==> src/rtl/uart_rx_pkg.sv <==
// uart_rx_pkg -- shared definitions for the UART receiver.
//   rx_state_e        : receiver FSM state encoding
//   DATA_BITS         : data bits per frame
//   PRESCALE_8/16/32  : the legal oversampling ratios
//   prescale_legal()  : true for a legal oversampling ratio
//   majority3()       : 2-of-3 vote used for bit sampling
package uart_rx_pkg;

  localparam int DATA_BITS   = 8;
  localparam int PRESCALE_8  = 8;
  localparam int PRESCALE_16 = 16;
  localparam int PRESCALE_32 = 32;

  typedef enum logic [2:0] {
    IDLE   = 3'd0,
    START  = 3'd1,
    DATA   = 3'd2,
    PARITY = 3'd3,
    STOP   = 3'd4
  } rx_state_e;

  function automatic logic prescale_legal(input logic [31:0] p);
    return (p == PRESCALE_8) || (p == PRESCALE_16) || (p == PRESCALE_32);
  endfunction

  function automatic logic majority3(input logic a, input logic b, input logic c);
    return (a & b) | (a & c) | (b & c);
  endfunction

endpackage

==> src/rtl/uart_rx_fsm_edge_bit_counter.sv <==
// edge_bit_counter -- per-bit oversampling counter and 3-sample majority voter.
// Ports:
//   clk_i, rst_ni   : clock, asynchronous active-low reset
//   start_i         : start detected; capture prescale_i and clear the counter
//   run_i           : a frame is in progress; count edges and sample
//   rx_i            : serial line
//   prescale_i      : oversampling ratio (captured only on start_i)
//   bit_end_o       : counter is at the last edge (P-1) of the current bit
//   sampled_bit_o   : majority of the samples at edges P/2-1, P/2, P/2+1
//   valid_o         : one-cycle strobe at edge P/2+2, sampled_bit_o is fresh
module edge_bit_counter
  import uart_rx_pkg::*;
#(
  parameter int PRESCALE_W = 6
) (
  input  logic                  clk_i,
  input  logic                  rst_ni,
  input  logic                  start_i,
  input  logic                  run_i,
  input  logic                  rx_i,
  input  logic [PRESCALE_W-1:0] prescale_i,
  output logic                  bit_end_o,
  output logic                  sampled_bit_o,
  output logic                  valid_o
);

  logic [PRESCALE_W-1:0] presc_q;
  logic [PRESCALE_W-1:0] cnt_q;
  logic [PRESCALE_W-1:0] half;
  logic                  s0_q, s1_q, bit_q, valid_q;

  assign half      = presc_q >> 1;
  assign bit_end_o = (cnt_q == presc_q - 1'b1);

  always_ff @(posedge clk_i or negedge rst_ni) begin
    if (!rst_ni) begin
      presc_q <= PRESCALE_W'(PRESCALE_8);
      cnt_q   <= '0;
      s0_q    <= 1'b0;
      s1_q    <= 1'b0;
      bit_q   <= 1'b0;
      valid_q <= 1'b0;
    end else begin
      valid_q <= 1'b0;
      if (start_i) begin
        // An illegal ratio falls back to 8 so the counter always wraps sanely.
        presc_q <= prescale_legal(32'(prescale_i)) ? prescale_i
                                                   : PRESCALE_W'(PRESCALE_8);
        cnt_q   <= '0;
      end else if (run_i) begin
        cnt_q <= bit_end_o ? '0 : cnt_q + 1'b1;
        if (cnt_q == half - 1'b1) s0_q <= rx_i;
        if (cnt_q == half)        s1_q <= rx_i;
        if (cnt_q == half + 1'b1) begin
          bit_q   <= majority3(s0_q, s1_q, rx_i);
          valid_q <= 1'b1;
        end
      end
    end
  end

  assign sampled_bit_o = bit_q;
  assign valid_o       = valid_q;

endmodule

==> src/rtl/uart_rx_fsm.sv <==
// uart_rx_fsm -- UART receiver: start/data/parity/stop FSM and deserializer.
// Optional feature: define UART_RX_SYNC_EN to pass RX_IN through a 2-flop
// synchronizer (reset value 1) first; this adds 2 cycles to every latency.
// Ports:
//   CLK          : oversampling clock
//   RST          : asynchronous active-low reset
//   RX_IN        : serial line, idle high
//   Prescale     : oversampling ratio (8, 16 or 32), captured at start detect
//   PAR_EN       : frame carries a parity bit
//   par_err      : registered verdict of the external parity checker
//   sampled_bit  : majority-voted bit value
//   valid        : one-cycle strobe, sampled_bit is valid
//   par_chk_en   : high throughout the PARITY state
//   data         : deserializer shift register (to the parity checker)
//   P_DATA       : last good byte, held until the next good frame
//   data_valid   : one-cycle pulse, good frame delivered
//   stp_err      : one-cycle pulse, stop bit sampled 0
module uart_rx_fsm
  import uart_rx_pkg::*;
#(
  parameter int PRESCALE_W = 6
) (
  input  logic                  CLK,
  input  logic                  RST,
  input  logic                  RX_IN,
  input  logic [PRESCALE_W-1:0] Prescale,
  input  logic                  PAR_EN,
  input  logic                  par_err,
  output logic                  sampled_bit,
  output logic                  valid,
  output logic                  par_chk_en,
  output logic [7:0]            data,
  output logic [7:0]            P_DATA,
  output logic                  data_valid,
  output logic                  stp_err
);

  logic rx_s;

`ifdef UART_RX_SYNC_EN
  logic [1:0] sync_q;
  always_ff @(posedge CLK or negedge RST) begin
    if (!RST) sync_q <= 2'b11;
    else      sync_q <= {sync_q[0], RX_IN};
  end
  assign rx_s = sync_q[1];
`else
  assign rx_s = RX_IN;
`endif

  rx_state_e  state_q, state_d;
  logic [2:0] bit_cnt_q;
  logic [7:0] data_q, p_data_q;
  logic       par_chk_en_q, data_valid_q, stp_err_q;
  logic       bit_end, smp_bit, smp_valid, start_det, running;

  assign running = (state_q != IDLE);
  // Covers both IDLE->START and the back-to-back STOP->START path.
  assign start_det = (state_d == START) && (state_q != START);

  edge_bit_counter #(.PRESCALE_W(PRESCALE_W)) u_cnt (
    .clk_i         (CLK),
    .rst_ni        (RST),
    .start_i       (start_det),
    .run_i         (running),
    .rx_i          (rx_s),
    .prescale_i    (Prescale),
    .bit_end_o     (bit_end),
    .sampled_bit_o (smp_bit),
    .valid_o       (smp_valid)
  );

  always_comb begin
    state_d = state_q;
    case (state_q)
      IDLE:   if (!rx_s) state_d = START;
      START: begin
        // A start bit that votes high is a glitch: drop back to IDLE.
        if (smp_valid && smp_bit) state_d = IDLE;
        else if (bit_end)         state_d = DATA;
      end
      DATA:   if (bit_end && (bit_cnt_q == 3'(DATA_BITS - 1)))
                state_d = PAR_EN ? PARITY : STOP;
      PARITY: if (bit_end) state_d = STOP;
      STOP:   if (bit_end) state_d = rx_s ? IDLE : START;
      default: state_d = IDLE;
    endcase
  end

  always_ff @(posedge CLK or negedge RST) begin
    if (!RST) begin
      state_q      <= IDLE;
      bit_cnt_q    <= '0;
      data_q       <= '0;
      p_data_q     <= '0;
      par_chk_en_q <= 1'b0;
      data_valid_q <= 1'b0;
      stp_err_q    <= 1'b0;
    end else begin
      state_q      <= state_d;
      par_chk_en_q <= (state_d == PARITY);
      data_valid_q <= 1'b0;
      stp_err_q    <= 1'b0;
      if (start_det)                   bit_cnt_q <= '0;
      else if (state_q == DATA && bit_end) bit_cnt_q <= bit_cnt_q + 1'b1;
      // Right shift: the LSB, sent first, ends up in data[0].
      if (state_q == DATA && smp_valid) data_q <= {smp_bit, data_q[7:1]};
      if (state_q == STOP && bit_end) begin
        if (!smp_bit) begin
          stp_err_q <= 1'b1;
        end else if (!PAR_EN || !par_err) begin
          data_valid_q <= 1'b1;
          p_data_q     <= data_q;
        end
      end
    end
  end

  assign sampled_bit = smp_bit;
  assign valid       = smp_valid;
  assign par_chk_en  = par_chk_en_q;
  assign data        = data_q;
  assign P_DATA      = p_data_q;
  assign data_valid  = data_valid_q;
  assign stp_err     = stp_err_q;

endmodule

==> config.mk <==
export PLATFORM = ihp-sg13g2
export DESIGN_NAME = uart_rx_fsm
export DESIGN_NICKNAME = d
export VERILOG_FILES = /design/src/rtl/uart_rx_pkg.sv /design/src/rtl/uart_rx_fsm_edge_bit_counter.sv /design/src/rtl/uart_rx_fsm.sv
export SDC_FILE = /design/constraint.sdc
export NUM_CORES = 1
export LEC_CHECK = 0
export BUFFER_PORTS_ARGS = -buffer_cell sg13g2_buf_2
export CAP_MARGIN = 30
export CORE_MARGIN = 25
export CORE_UTILIZATION = 35
export CTS_BUF_LIST = sg13g2_buf_8
export CTS_CLUSTER_DIAMETER = 120
export CTS_CLUSTER_SIZE = 7
export DETAILED_ROUTE_END_ITERATION = 16
export HOLD_SLACK_MARGIN = 0.05
export MAX_ROUTING_LAYER = Metal4
export SYNTH_ARGS = -nofsm -noshare
export SYNTH_HDL_FRONTEND = slang
export SYNTH_SLANG_ARGS = --single-unit
export TNS_END_PERCENT = 5
==> constraint.sdc <==
create_clock -name CLK -period 1.3 [get_ports CLK]
set_clock_uncertainty 0.05 [all_clocks]
set_input_delay 0.39 -clock CLK [delete_from_list [all_inputs] [get_ports CLK]]
set_output_delay 0.39 -clock CLK [all_outputs]
set_load 0.02 [all_outputs]
==> results of run 1 <==
-- metrics by stage --
stage               std cells  util (%)  hold slack, ps  setup TNS, ps  cell area [um^2]
finish                    254      43.6             267              0              4260
global route              254      43.6             277          -1390              4260
floorplan                 181         -             246              0              3510
CTS                       252      42.9             267          -2.70              4190
detailed placement        240      40.5             258          -17.8              3960
global placement          240      40.5             257              0              3960
-- routing by layer --
metal / track usage [%] / part of all wire, %
Metal3: 6.61 / 47
Metal4: 0 / 3.9
Metal5: - / 0
Metal2: 9.38 / 49
-- critical path: stages (launching register included) --
cell	delay, ps
dfrbpq_2	180
xnor2_1	110
buf_2	100
a221oi_1	240
buf_2	180
buf_8	100
buf_1	70
or3_2	90
a21oi_1	60
-- power by group through the flow --
| stage | Sequential, mW | Clock [mW] | Combinational, mW |
|---|---|---|---|
| final | 1.95 | 0.816 | 0.922 |
| after detailed placement | 1.97 | 0 | 0.821 |
| after global routing | 1.98 | 0.891 | 1.01 |
| after floorplan | 1.99 | 0 | 0.606 |
| after global placement | 1.97 | 0 | 0.809 |
| after CTS | 1.96 | 0.838 | 0.838 |
-- Yosys cell counts (3+ instances only) --
library cell	count	area [um^2]
inv_1	5	27.2
xnor2_1	3	43.5
or3_1	3	38.1
nor2_1	13	94.3
o21ai_1	15	136
nand2b_1	9	81.6
nor4_1	3	32.7
mux2_1	23	417
nand3_1	5	45.4
or4_2	3	49.0
a21o_1	4	50.8
nand2_1	12	87.1
nor2b_1	4	36.3
dfrbpq_1	38	1860
a21oi_1	9	81.6
nand4_1	3	32.7
nor3_1	4	36.3
or3_2	3	43.5
-- state kept, by name (all words and copies together) (netlist names) --
name	cells
par_chk_en	1
bit_cnt_q	3
stp_err	1
u_cnt.cnt_q	6
state_q	3
data	8
u_cnt.valid_o	1
u_cnt.sampled_bit_o	1
data_valid	1
u_cnt.s1_q	1
u_cnt.s0_q	1
u_cnt.presc_q	3
P_DATA	8
-- cell families (layout without fill, tap and decap cells) --
kind of cell | count (synthesis) | in the layout | synth area share (%)
muxes | 23 | 23 | 11.9
buffers and inverters | 13 | 86 | 4.50
and+or+nand+nor | 71 | 71 | 19.7
DFF | 38 | 38 | 53.1
xor gates and xnor gates | 4 | 4 | 1.66
AOI/OAI and AO/OA | 32 | 32 | 9.11
-- worst max-delay path by stage --
stage                                 startpoint                            to  cells past startpoint
floorplan             u_cnt.cnt_q[4]$_DFFE_PN0P_    u_cnt.cnt_q[5]$_DFFE_PN0P_                      7
global placement                           RX_IN  u_cnt.presc_q[5]$_DFFE_PN0P_                      5
detailed placement    u_cnt.cnt_q[5]$_DFFE_PN0P_          state_q[0]$_DFF_PN0_                      7
CTS                 u_cnt.presc_q[5]$_DFFE_PN0P_          state_q[0]$_DFF_PN0_                      7
global route        u_cnt.presc_q[4]$_DFFE_PN0P_      bit_cnt_q[0]$_DFFE_PN0P_                      8
finish              u_cnt.presc_q[5]$_DFFE_PN0P_      bit_cnt_q[0]$_DFFE_PN0P_                      8
-- final cells by class --
class,instances,share of cell area [%]
clock buffers,9,4.98
clock inverters,2,0.255
inverters,5,0.639
multi-input cells,130,35.6
flip-flops and latches,38,43.7
repair buffers,70,14.8
-- what timing repair did --
action / 4_1_cts / 5_1_grt
setup buffers: 1 / 2
endpoints found under the setup margin: 1 / 22
pin swaps: 1 / 6
gates resized for setup: 1 / 9
==> flow_metrics.env, run 1 <==
export IMPL_status="finished, final reports clean"
export IMPL_routed_wirelength_mm=6.18
export IMPL_ys_ff_latch=38
export IMPL_nets=265
export IMPL_syn_avg_cell_area_um2=19.4
export IMPL_end_kind="register"
export IMPL_grt_usage_pct=5.45
export IMPL_max_slew_margin_pct=90.7
export IMPL_layout_common_cells="dfrbpq_1, buf_2, buf_1"
export IMPL_p_int_mw=2.82
export IMPL_grt_antenna_before_repair=0
export IMPL_antenna_left=0
export IMPL_metal4_length_um=238
export IMPL_crit_fanout=7
export IMPL_r2r_end="bit_cnt_q[0]$_DFFE_PN0P_"
export IMPL_dr_wl_metal3_mm=2.89
export IMPL_clockBufferDepth=2
export IMPL_synthFlopType="dfrbpq_1"
export IMPL_syn_to_final_growth_pct=21.6
export IMPL_place_port_buffers=31
export IMPL_p_clk_share_pct=22.1
export IMPL_antenna_diode_count=0
export IMPL_worstHoldStart="P_DATA[3]$_DFFE_PN0P_"
export IMPL_grt_pass1_wl_mm=9.50
export IMPL_vias=1520
export IMPL_ioPinCount=32
export IMPL_p_leak_nw=368
export IMPL_fill_cells=588
export IMPL_cts_sink_count=38
export IMPL_hold_path_depth=1
export IMPL_setup_violations=0
export IMPL_clk_pin_slew_ps=30
export IMPL_hold_end="P_DATA[3]$_DFFE_PN0P_"
export IMPL_hold_path_class="reg -> reg"
export IMPL_p_sw_mw=0.873
export IMPL_ctsHoldBuffers=0
export IMPL_final_common_cell="dfrbpq_1"
export IMPL_wl_metal2_mm=3.05
export IMPL_grt_overflow_total=0
export IMPL_hold_viol=0
export IMPL_ys_warnings_count=1
export IMPL_combPwrFrac_pct=25.0
export IMPL_rsz0062_at_grt="yes"
export IMPL_synth_cell_types=34
export IMPL_drt_iter0_drc=94
export IMPL_cts_buffers=9
export IMPL_cts_tree="built"
export IMPL_core_area_um2=9770
export IMPL_syn_inst=181
export IMPL_fp_dieW_um=150
export IMPL_worst_slack_ps=3.09
export IMPL_grt_max_degree=9
export IMPL_post_place_ws_ps=-17.8
export IMPL_syn_nets=192
export IMPL_seq_area_um2=1860
export IMPL_wl_per_cell_um=24.3
export IMPL_cp_start_kind="register"
export IMPL_h_tree_depth=3
export IMPL_synthesis_area_um2=3510
export IMPL_slew_viol_final=0
export IMPL_period_share_pct=99.8
export IMPL_worstPathArrival_ps=1300
export IMPL_seqPwrFrac_pct=52.9
export IMPL_cp_required_ps=1300
export IMPL_rrSetupSlack_ps=3
export IMPL_viasPerCell=5.98
export IMPL_die_height_um=150
export IMPL_place_congestion=0.639
export IMPL_r2r_start="u_cnt.presc_q[5]$_DFFE_PN0P_"
export IMPL_drive_above_1_share_pct=24.8
export IMPL_drv_fanout=0
export IMPL_cts_root_buf="buf_8"
export IMPL_tightest_slew_ps=234
export IMPL_grt_pass1_vias=1544
export IMPL_power_density_nw_per_um2=866
export IMPL_ff2ff_path_depth=8
export IMPL_dieArea_um2=22500
export IMPL_tap_cells=0
export IMPL_max_cap_viol_count=0
export IMPL_ys_seq_area_share_pct=53.1
export IMPL_dp_hpwl_mm=4.76
export IMPL_p_sw_share_pct=23.6
export IMPL_min_period_ps=1300
export IMPL_path_class="reg -> reg"
export IMPL_start_util_pct=35.9
export IMPL_dr_pass1_iters=4
export IMPL_clk_latency_ps=170
export IMPL_clock_fmax_mhz=771
export IMPL_ir_worst_vdd_mv=4.64
export IMPL_num_rows=26
export IMPL_drc=0
export IMPL_power_mw=3.69
export IMPL_multi_input_area_um2=1520
Note: power is estimated with default switching activity, not from simulation.
==> run 2, diff against run 1 <==
--- a/config.mk
+++ b/config.mk
@@ -11,11 +11,11 @@
 export CORE_UTILIZATION = 35
 export CTS_BUF_LIST = sg13g2_buf_8
 export CTS_CLUSTER_DIAMETER = 120
-export CTS_CLUSTER_SIZE = 7
 export DETAILED_ROUTE_END_ITERATION = 16
 export HOLD_SLACK_MARGIN = 0.05
 export MAX_ROUTING_LAYER = Metal4
+export PLACE_DENSITY_LB_ADDON = 0.05
 export SYNTH_ARGS = -nofsm -noshare
 export SYNTH_HDL_FRONTEND = slang
 export SYNTH_SLANG_ARGS = --single-unit
-export TNS_END_PERCENT = 5
+export TNS_END_PERCENT = 30
==> run 2 against run 1 <==
Against the previous run: worst hold slack lost 1.9 ps; count of clock-buffer cells in the layout is the same; critical path depth is the same; sequential share of layout area grew 0.27 points; register-to-register slack is essentially flat; utilization shrank 0.19 points; power shrank 0.39%; combinational power shrank 1%; final cell count shrank 0.39%; sequential power is essentially flat; die area is the same; clock power grew 1%.
==> flow_metrics.env, run 2 (synthesis results as in run 1) <==
export IMPL_status="finished, final reports clean"
export IMPL_dp_hpwl_mm=5.03
export IMPL_hold_path_class="reg -> reg"
export IMPL_core_area_um2=9770
export IMPL_dieArea_um2=22500
export IMPL_layout_common_cells="buf_2, dfrbpq_1, buf_1"
export IMPL_setup_violations=0
export IMPL_ioPinCount=32
export IMPL_crit_path_start="u_cnt.cnt_q[5]$_DFFE_PN0P_"
export IMPL_nets=264
export IMPL_post_route_cell_area_um2=4240
export IMPL_clk_latency_ps=170
export IMPL_r2r_start="u_cnt.cnt_q[5]$_DFFE_PN0P_"
export IMPL_tap_cells=0
export IMPL_worstPathArrival_ps=1270
export IMPL_clk_pin_slew_ps=30
export IMPL_cp_required_ps=1290
export IMPL_cts_sink_count=38
export IMPL_period_share_pct=98.9
export IMPL_seq_area_um2=1870
export IMPL_clockBufferDepth=2
export IMPL_syn_to_final_growth_pct=21.1
export IMPL_drt_iter0_drc=89
export IMPL_worst_slack_ps=14.9
export IMPL_grt_max_degree=9
export IMPL_cts_buffers=9
export IMPL_max_slew_margin_pct=89.6
export IMPL_place_port_buffers=31
export IMPL_tightest_slew_ps=261
export IMPL_final_common_cell="buf_2"
export IMPL_clock_fmax_mhz=778
export IMPL_rsz0062_at_grt="yes"
export IMPL_grt_overflow_total=0
export IMPL_r2r_end="state_q[2]$_DFF_PN0_"
export IMPL_grt_pass1_vias=1646
export IMPL_place_congestion=0.654
export IMPL_rrSetupSlack_ps=10
export IMPL_cp_start_kind="register"
export IMPL_layoutNonFillerInstCount=253
export IMPL_placed_cell_area_um2=3940
export IMPL_antenna_diode_count=0
export IMPL_die_height_um=150
export IMPL_finalHoldWorstSlack_ps=265
export IMPL_num_rows=26
export IMPL_drive_above_1_share_pct=26.1
export IMPL_multi_input_area_um2=1510
export IMPL_grt_antenna_before_repair=0
export IMPL_drc=0
export IMPL_post_place_ws_ps=-85.1
export IMPL_end_kind="register"
export IMPL_crit_fanout=6
export IMPL_slew_viol_final=0
export IMPL_grt_pass1_wl_mm=10.6
export IMPL_routed_wirelength_mm=6.51
export IMPL_h_tree_depth=3
export IMPL_fill_cells=610
export IMPL_wl_per_cell_um=25.7
export IMPL_path_class="reg -> reg"
export IMPL_antenna_left=0
export IMPL_fin_util_pct=43.5
export IMPL_grt_usage_pct=5.98
export IMPL_hold_viol=0
export IMPL_crit_path_end="state_q[2]$_DFF_PN0_"
export IMPL_power_density_nw_per_um2=867
export IMPL_max_cap_viol_count=0
export IMPL_fp_dieW_um=150
export IMPL_min_period_ps=1290
export IMPL_vias=1529
export IMPL_dr_pass1_iters=4
export IMPL_start_util_pct=35.9
export IMPL_drv_fanout=0
export IMPL_ir_worst_vdd_mv=10.3
export IMPL_ctsHoldBuffers=0
export IMPL_dp_cells=240
export IMPL_cts_root_buf="buf_8"
export IMPL_cts_tree="built"
export IMPL_viasPerCell=6.04
export IMPL_p_leak_nw=366
export IMPL_ff2ff_path_depth=8
==> run 2: cell count changes in the layout (fill, tap and decap cells not counted) <==
cell      change
nor3_1        +1
a21oi_1       -1
buf_1         -3
buf_4         +3
nor2b_2       -1
buf_8         -2
buf_2         +1
dfrbpq_2      +2
nor3_2        -1
a21oi_2       +1
nor2b_1       +1
dfrbpq_1      -2
==> run 2: repair_timing <==
action,CTS,global route
endpoints found under the setup margin,17,19
setup buffers,1,1
resized for setup,5,8
pin swaps,2,8
==> run 2: how the worst min path moves through the flow <==
stage | from | to | depth (start not counted)
2_1_floorplan | bit_cnt_q[2]$_DFFE_PN0P_ | bit_cnt_q[2]$_DFFE_PN0P_ | 2
3_3_place_gp | P_DATA[2]$_DFFE_PN0P_ | P_DATA[2]$_DFFE_PN0P_ | 1
5_1_grt | P_DATA[7]$_DFFE_PN0P_ | P_DATA[7]$_DFFE_PN0P_ | 1
4_1_cts | P_DATA[7]$_DFFE_PN0P_ | P_DATA[7]$_DFFE_PN0P_ | 1
3_5_place_dp | P_DATA[7]$_DFFE_PN0P_ | P_DATA[7]$_DFFE_PN0P_ | 1
6_report | P_DATA[7]$_DFFE_PN0P_ | P_DATA[7]$_DFFE_PN0P_ | 1
==> run 2: stage by stage <==
stage	setup TNS [ps]	total power, mW
3_5_place_dp	-259	2.78
2_1_floorplan	0	2.60
6_report	0	3.68
3_3_place_gp	-24.5	2.76
4_1_cts	0	3.68
5_1_grt	-987	3.88
==> run 2: area by class of cell <==
cell class,instances,area share (%)
repair buffers,69,14.5
inverters,5,0.641
clock inverters,2,0.257
flip-flops and latches,38,44.0
clock buffers,9,5.00
multi-input cells,130,35.7
==> run 2: critical path, stage by stage (launching register included) <==
cell and delay (ps):
dfrbpq_2 190, xnor2_1 120, and3_1 160, a221oi_1 70, buf_2 120, buf_8 80
buf_2 90, or4_2 230, o21ai_1 50
==> run 2: power breakdown <==
part | switching [mW] | total (mW) | internal [mW]
sequential | 0.0885 | 1.94 | 1.85
clock | 0.316 | 0.828 | 0.512
combinational | 0.476 | 0.911 | 0.434
==> run 2: metal layers <==
metal   up-vias  wire length [um]  global-route usage [%]
Metal1      817                 -                       -
Metal2      698              3260                    10.1
Metal3       14              3190                    7.38
Metal4        0                59                  0.0208
Metal5        -                 0                       -
==> run 3, diff against run 2 <==
--- a/config.mk
+++ b/config.mk
@@ -8,14 +8,16 @@
 export BUFFER_PORTS_ARGS = -buffer_cell sg13g2_buf_2
 export CAP_MARGIN = 30
 export CORE_MARGIN = 25
-export CORE_UTILIZATION = 35
+export CORE_UTILIZATION = 52
 export CTS_BUF_LIST = sg13g2_buf_8
 export CTS_CLUSTER_DIAMETER = 120
 export DETAILED_ROUTE_END_ITERATION = 16
+export GPL_TIMING_DRIVEN = 0
 export HOLD_SLACK_MARGIN = 0.05
 export MAX_ROUTING_LAYER = Metal4
 export PLACE_DENSITY_LB_ADDON = 0.05
 export SYNTH_ARGS = -nofsm -noshare
 export SYNTH_HDL_FRONTEND = slang
+export SYNTH_HIERARCHICAL = 1
 export SYNTH_SLANG_ARGS = --single-unit
 export TNS_END_PERCENT = 30
==> run 3 against run 2 <==
Against the previous run: the flow now finishes with violations (negative setup slack); final cell count up 0.40%; combinational power up 14%; die area down 23%; power up 7.4%; first-iteration DRC count down 24%; critical path type unchanged; critical endpoint is now u_cnt/sampled_bit_o$_DFFE_PN0P_.
==> flow_metrics.env, run 3 <==
export IMPL_status="complete, but fails checks"
export IMPL_violations="negative setup slack"
export IMPL_grt_overflow_total=0
export IMPL_cts_tree="built"
export IMPL_drt_iter0_drc=68
export IMPL_crit_fanout=4
export IMPL_dp_hpwl_mm=4.75
export IMPL_worstHoldStart="P_DATA[3]$_DFFE_PN0P_"
export IMPL_synth_cell_types=31
export IMPL_top_usage_layer="Metal2"
export IMPL_synthesis_area_um2=3490
export IMPL_hold_path_depth=1
export IMPL_synth_area_leader_cell="dfrbpq_1"
export IMPL_worstPathArrival_ps=1550
export IMPL_placed_cell_area_um2=3880
export IMPL_grt_pass1_wl_mm=10.3
export IMPL_layout_common_cells="buf_2, dfrbpq_1, mux2_1, buf_1"
export IMPL_p_sw_share_pct=25.0
export IMPL_power_mw=3.95
export IMPL_rrSetupSlack_ps=-250
export IMPL_tap_cells=0
export IMPL_wl_per_cell_um=26.4
export IMPL_dr_pass1_iters=4
export IMPL_combPwrFrac_pct=26.5
export IMPL_slew_viol_final=0
export IMPL_antenna_diode_count=0
export IMPL_place_congestion=0.631
export IMPL_ioPinCount=32
export IMPL_grt_max_degree=9
export IMPL_min_period_ps=1550
export IMPL_fp_dieW_um=132
export IMPL_worst_slack_ps=-247
export IMPL_ff2ff_path_depth=13
export IMPL_post_place_ws_ps=-812
export IMPL_final_common_cell="buf_2"
export IMPL_p_sw_mw=0.986
export IMPL_syn_nets=192
export IMPL_post_route_cell_area_um2=4390
export IMPL_synthFlopType="dfrbpq_1"
export IMPL_nets=260
export IMPL_path_class="reg -> reg"
export IMPL_grt_util_metal4_pct=0
export IMPL_dp_cells=224
export IMPL_syn_to_final_growth_pct=26.0
export IMPL_p_leak_nw=161
export IMPL_drc=0
export IMPL_ctsHoldBuffers=0
export IMPL_ir_worst_vdd_mv=6.38
export IMPL_routed_wirelength_mm=6.71
export IMPL_layoutNonFillerInstCount=254
export IMPL_power_density_nw_per_um2=899
export IMPL_finalHoldWorstSlack_ps=265
export IMPL_core_area_um2=6440
export IMPL_rsz0062_at_grt="yes"
export IMPL_hold_viol=0
export IMPL_grt_pass1_vias=1572
export IMPL_setup_tns_final_ps=-4500
export IMPL_grt_usage_pct=7.45
export IMPL_synth_top_cells_by_count="dfrbpq_1, mux2_1, nand2b_1, a21oi_1, nand3_1"
export IMPL_cp_required_ps=1300
export IMPL_fin_util_pct=68.2
export IMPL_dieArea_um2=17400
export IMPL_clk_pin_slew_ps=30
export IMPL_p_clk_share_pct=21.2
export IMPL_use_metal3_pct=7.42
export IMPL_max_slew_margin_pct=90.7
export IMPL_grt_antenna_before_repair=0
export IMPL_synthTopCellsByArea="dfrbpq_1, mux2_1, nand2b_1"
export IMPL_start_util_pct=54.1
export IMPL_ys_ff_latch=38
export IMPL_viasPerCell=6.19
export IMPL_tightest_slew_ps=232
export IMPL_synth_top_cell_area_share_pct=53.4
export IMPL_r2r_start="u_cnt/cnt_q[5]$_DFFE_PN0P_"
export IMPL_antenna_left=0
export IMPL_drive_above_1_share_pct=30.3
export IMPL_place_port_buffers=31
export IMPL_syn_avg_cell_area_um2=19.3
export IMPL_synth_most_common_cell="dfrbpq_1"
export IMPL_cts_sink_count=38
export IMPL_hold_path_class="reg -> reg"
export IMPL_cp_start_kind="register"
export IMPL_p_int_mw=2.96
export IMPL_ys_warnings_count=4
export IMPL_drv_fanout=0
export IMPL_num_rows=21
export IMPL_period_share_pct=119
export IMPL_cts_buffers=9
export IMPL_end_kind="register"
export IMPL_seqPwrFrac_pct=52.4
export IMPL_clock_fmax_mhz=646
export IMPL_cts_root_buf="buf_8"
export IMPL_ys_seq_area_share_pct=53.4
export IMPL_clk_latency_ps=170
export IMPL_clockBufferDepth=2
export IMPL_max_cap_viol_count=0
export IMPL_r2r_end="u_cnt/sampled_bit_o$_DFFE_PN0P_"
export IMPL_metal2_usage_pct=14.9
export IMPL_setup_violations=30
export IMPL_die_height_um=132
export IMPL_h_tree_depth=3
export IMPL_syn_inst=181
export IMPL_vias=1572
export IMPL_hold_end="P_DATA[3]$_DFFE_PN0P_"
==> run 3: repair_timing <==
item | 4_1_cts | 5_1_grt
pin swaps | 15 | 12
gates resized for setup | 26 | 4
setup buffers | 12 | 7
setup endpoints to repair | 30 | 30
==> run 3: kinds of logic after synthesis <==
| group | share of synthesized area, % |
|---|---|
| AOI/OAI and AO/OA | 6.30 |
| xor gates and xnor gates | 3.75 |
| buffers and inverters | 4.89 |
| DFF | 53.4 |
| muxes | 10.4 |
| and+or+nand+nor | 21.2 |
==> run 3: area by class of cell <==
class,instances,area [um^2]
fill,305,2050
sequential,38,1870
multi-input combinational,129,1540
timing repair buffer,60,602
clock buffer,9,212
buffer,4,92.5
clock inverter,7,38.1
inverter,7,38.1
==> run 3: worst max-delay path by stage <==
stage | start | endpoint | slack, ps
floorplan | u_cnt/presc_q[5]$_DFFE_PN0P_ | u_cnt/presc_q[4]$_DFFE_PN0P_ | -250
global placement | u_cnt/presc_q[5]$_DFFE_PN0P_ | u_cnt/presc_q[3]$_DFFE_PN1P_ | -500
detailed placement | u_cnt/presc_q[4]$_DFFE_PN0P_ | u_cnt/presc_q[5]$_DFFE_PN0P_ | -810
CTS | u_cnt/cnt_q[5]$_DFFE_PN0P_ | u_cnt/s1_q$_DFFE_PN0P_ | -270
global route | u_cnt/cnt_q[5]$_DFFE_PN0P_ | u_cnt/s1_q$_DFFE_PN0P_ | -350
finish | u_cnt/cnt_q[5]$_DFFE_PN0P_ | u_cnt/sampled_bit_o$_DFFE_PN0P_ | -250
==> run 3: routing by layer <==
metal,wire length (um),up-vias,part of all wire [%]
Metal2,3820,710,57
Metal3,2600,45,39
Metal1,-,817,-
Metal5,0,-,0
Metal4,295,0,4.4
==> run 3: power groups by stage <==
stage,Clock (mW),Sequential [mW],Combinational (mW)
after floorplan,0,2.06,0.637
after global placement,0,2.06,0.815
after detailed placement,0,2.07,0.862
after CTS,0.855,2.06,1.00
after global routing,0.904,2.09,1.14
final,0.837,2.07,1.04
==> run 3: critical path: stages, from the launching register on <==
cell and delay (ps):
dfrbpq_2 190, xnor2_1 90, buf_2 100, nand3b_1 80, o21ai_1 50, nand3_1 110
a21oi_2 120, nor2b_2 50, nor4_2 150, buf_2 140, nor3_2 30, nand4_1 70
nor2_2 60, mux2_1 130
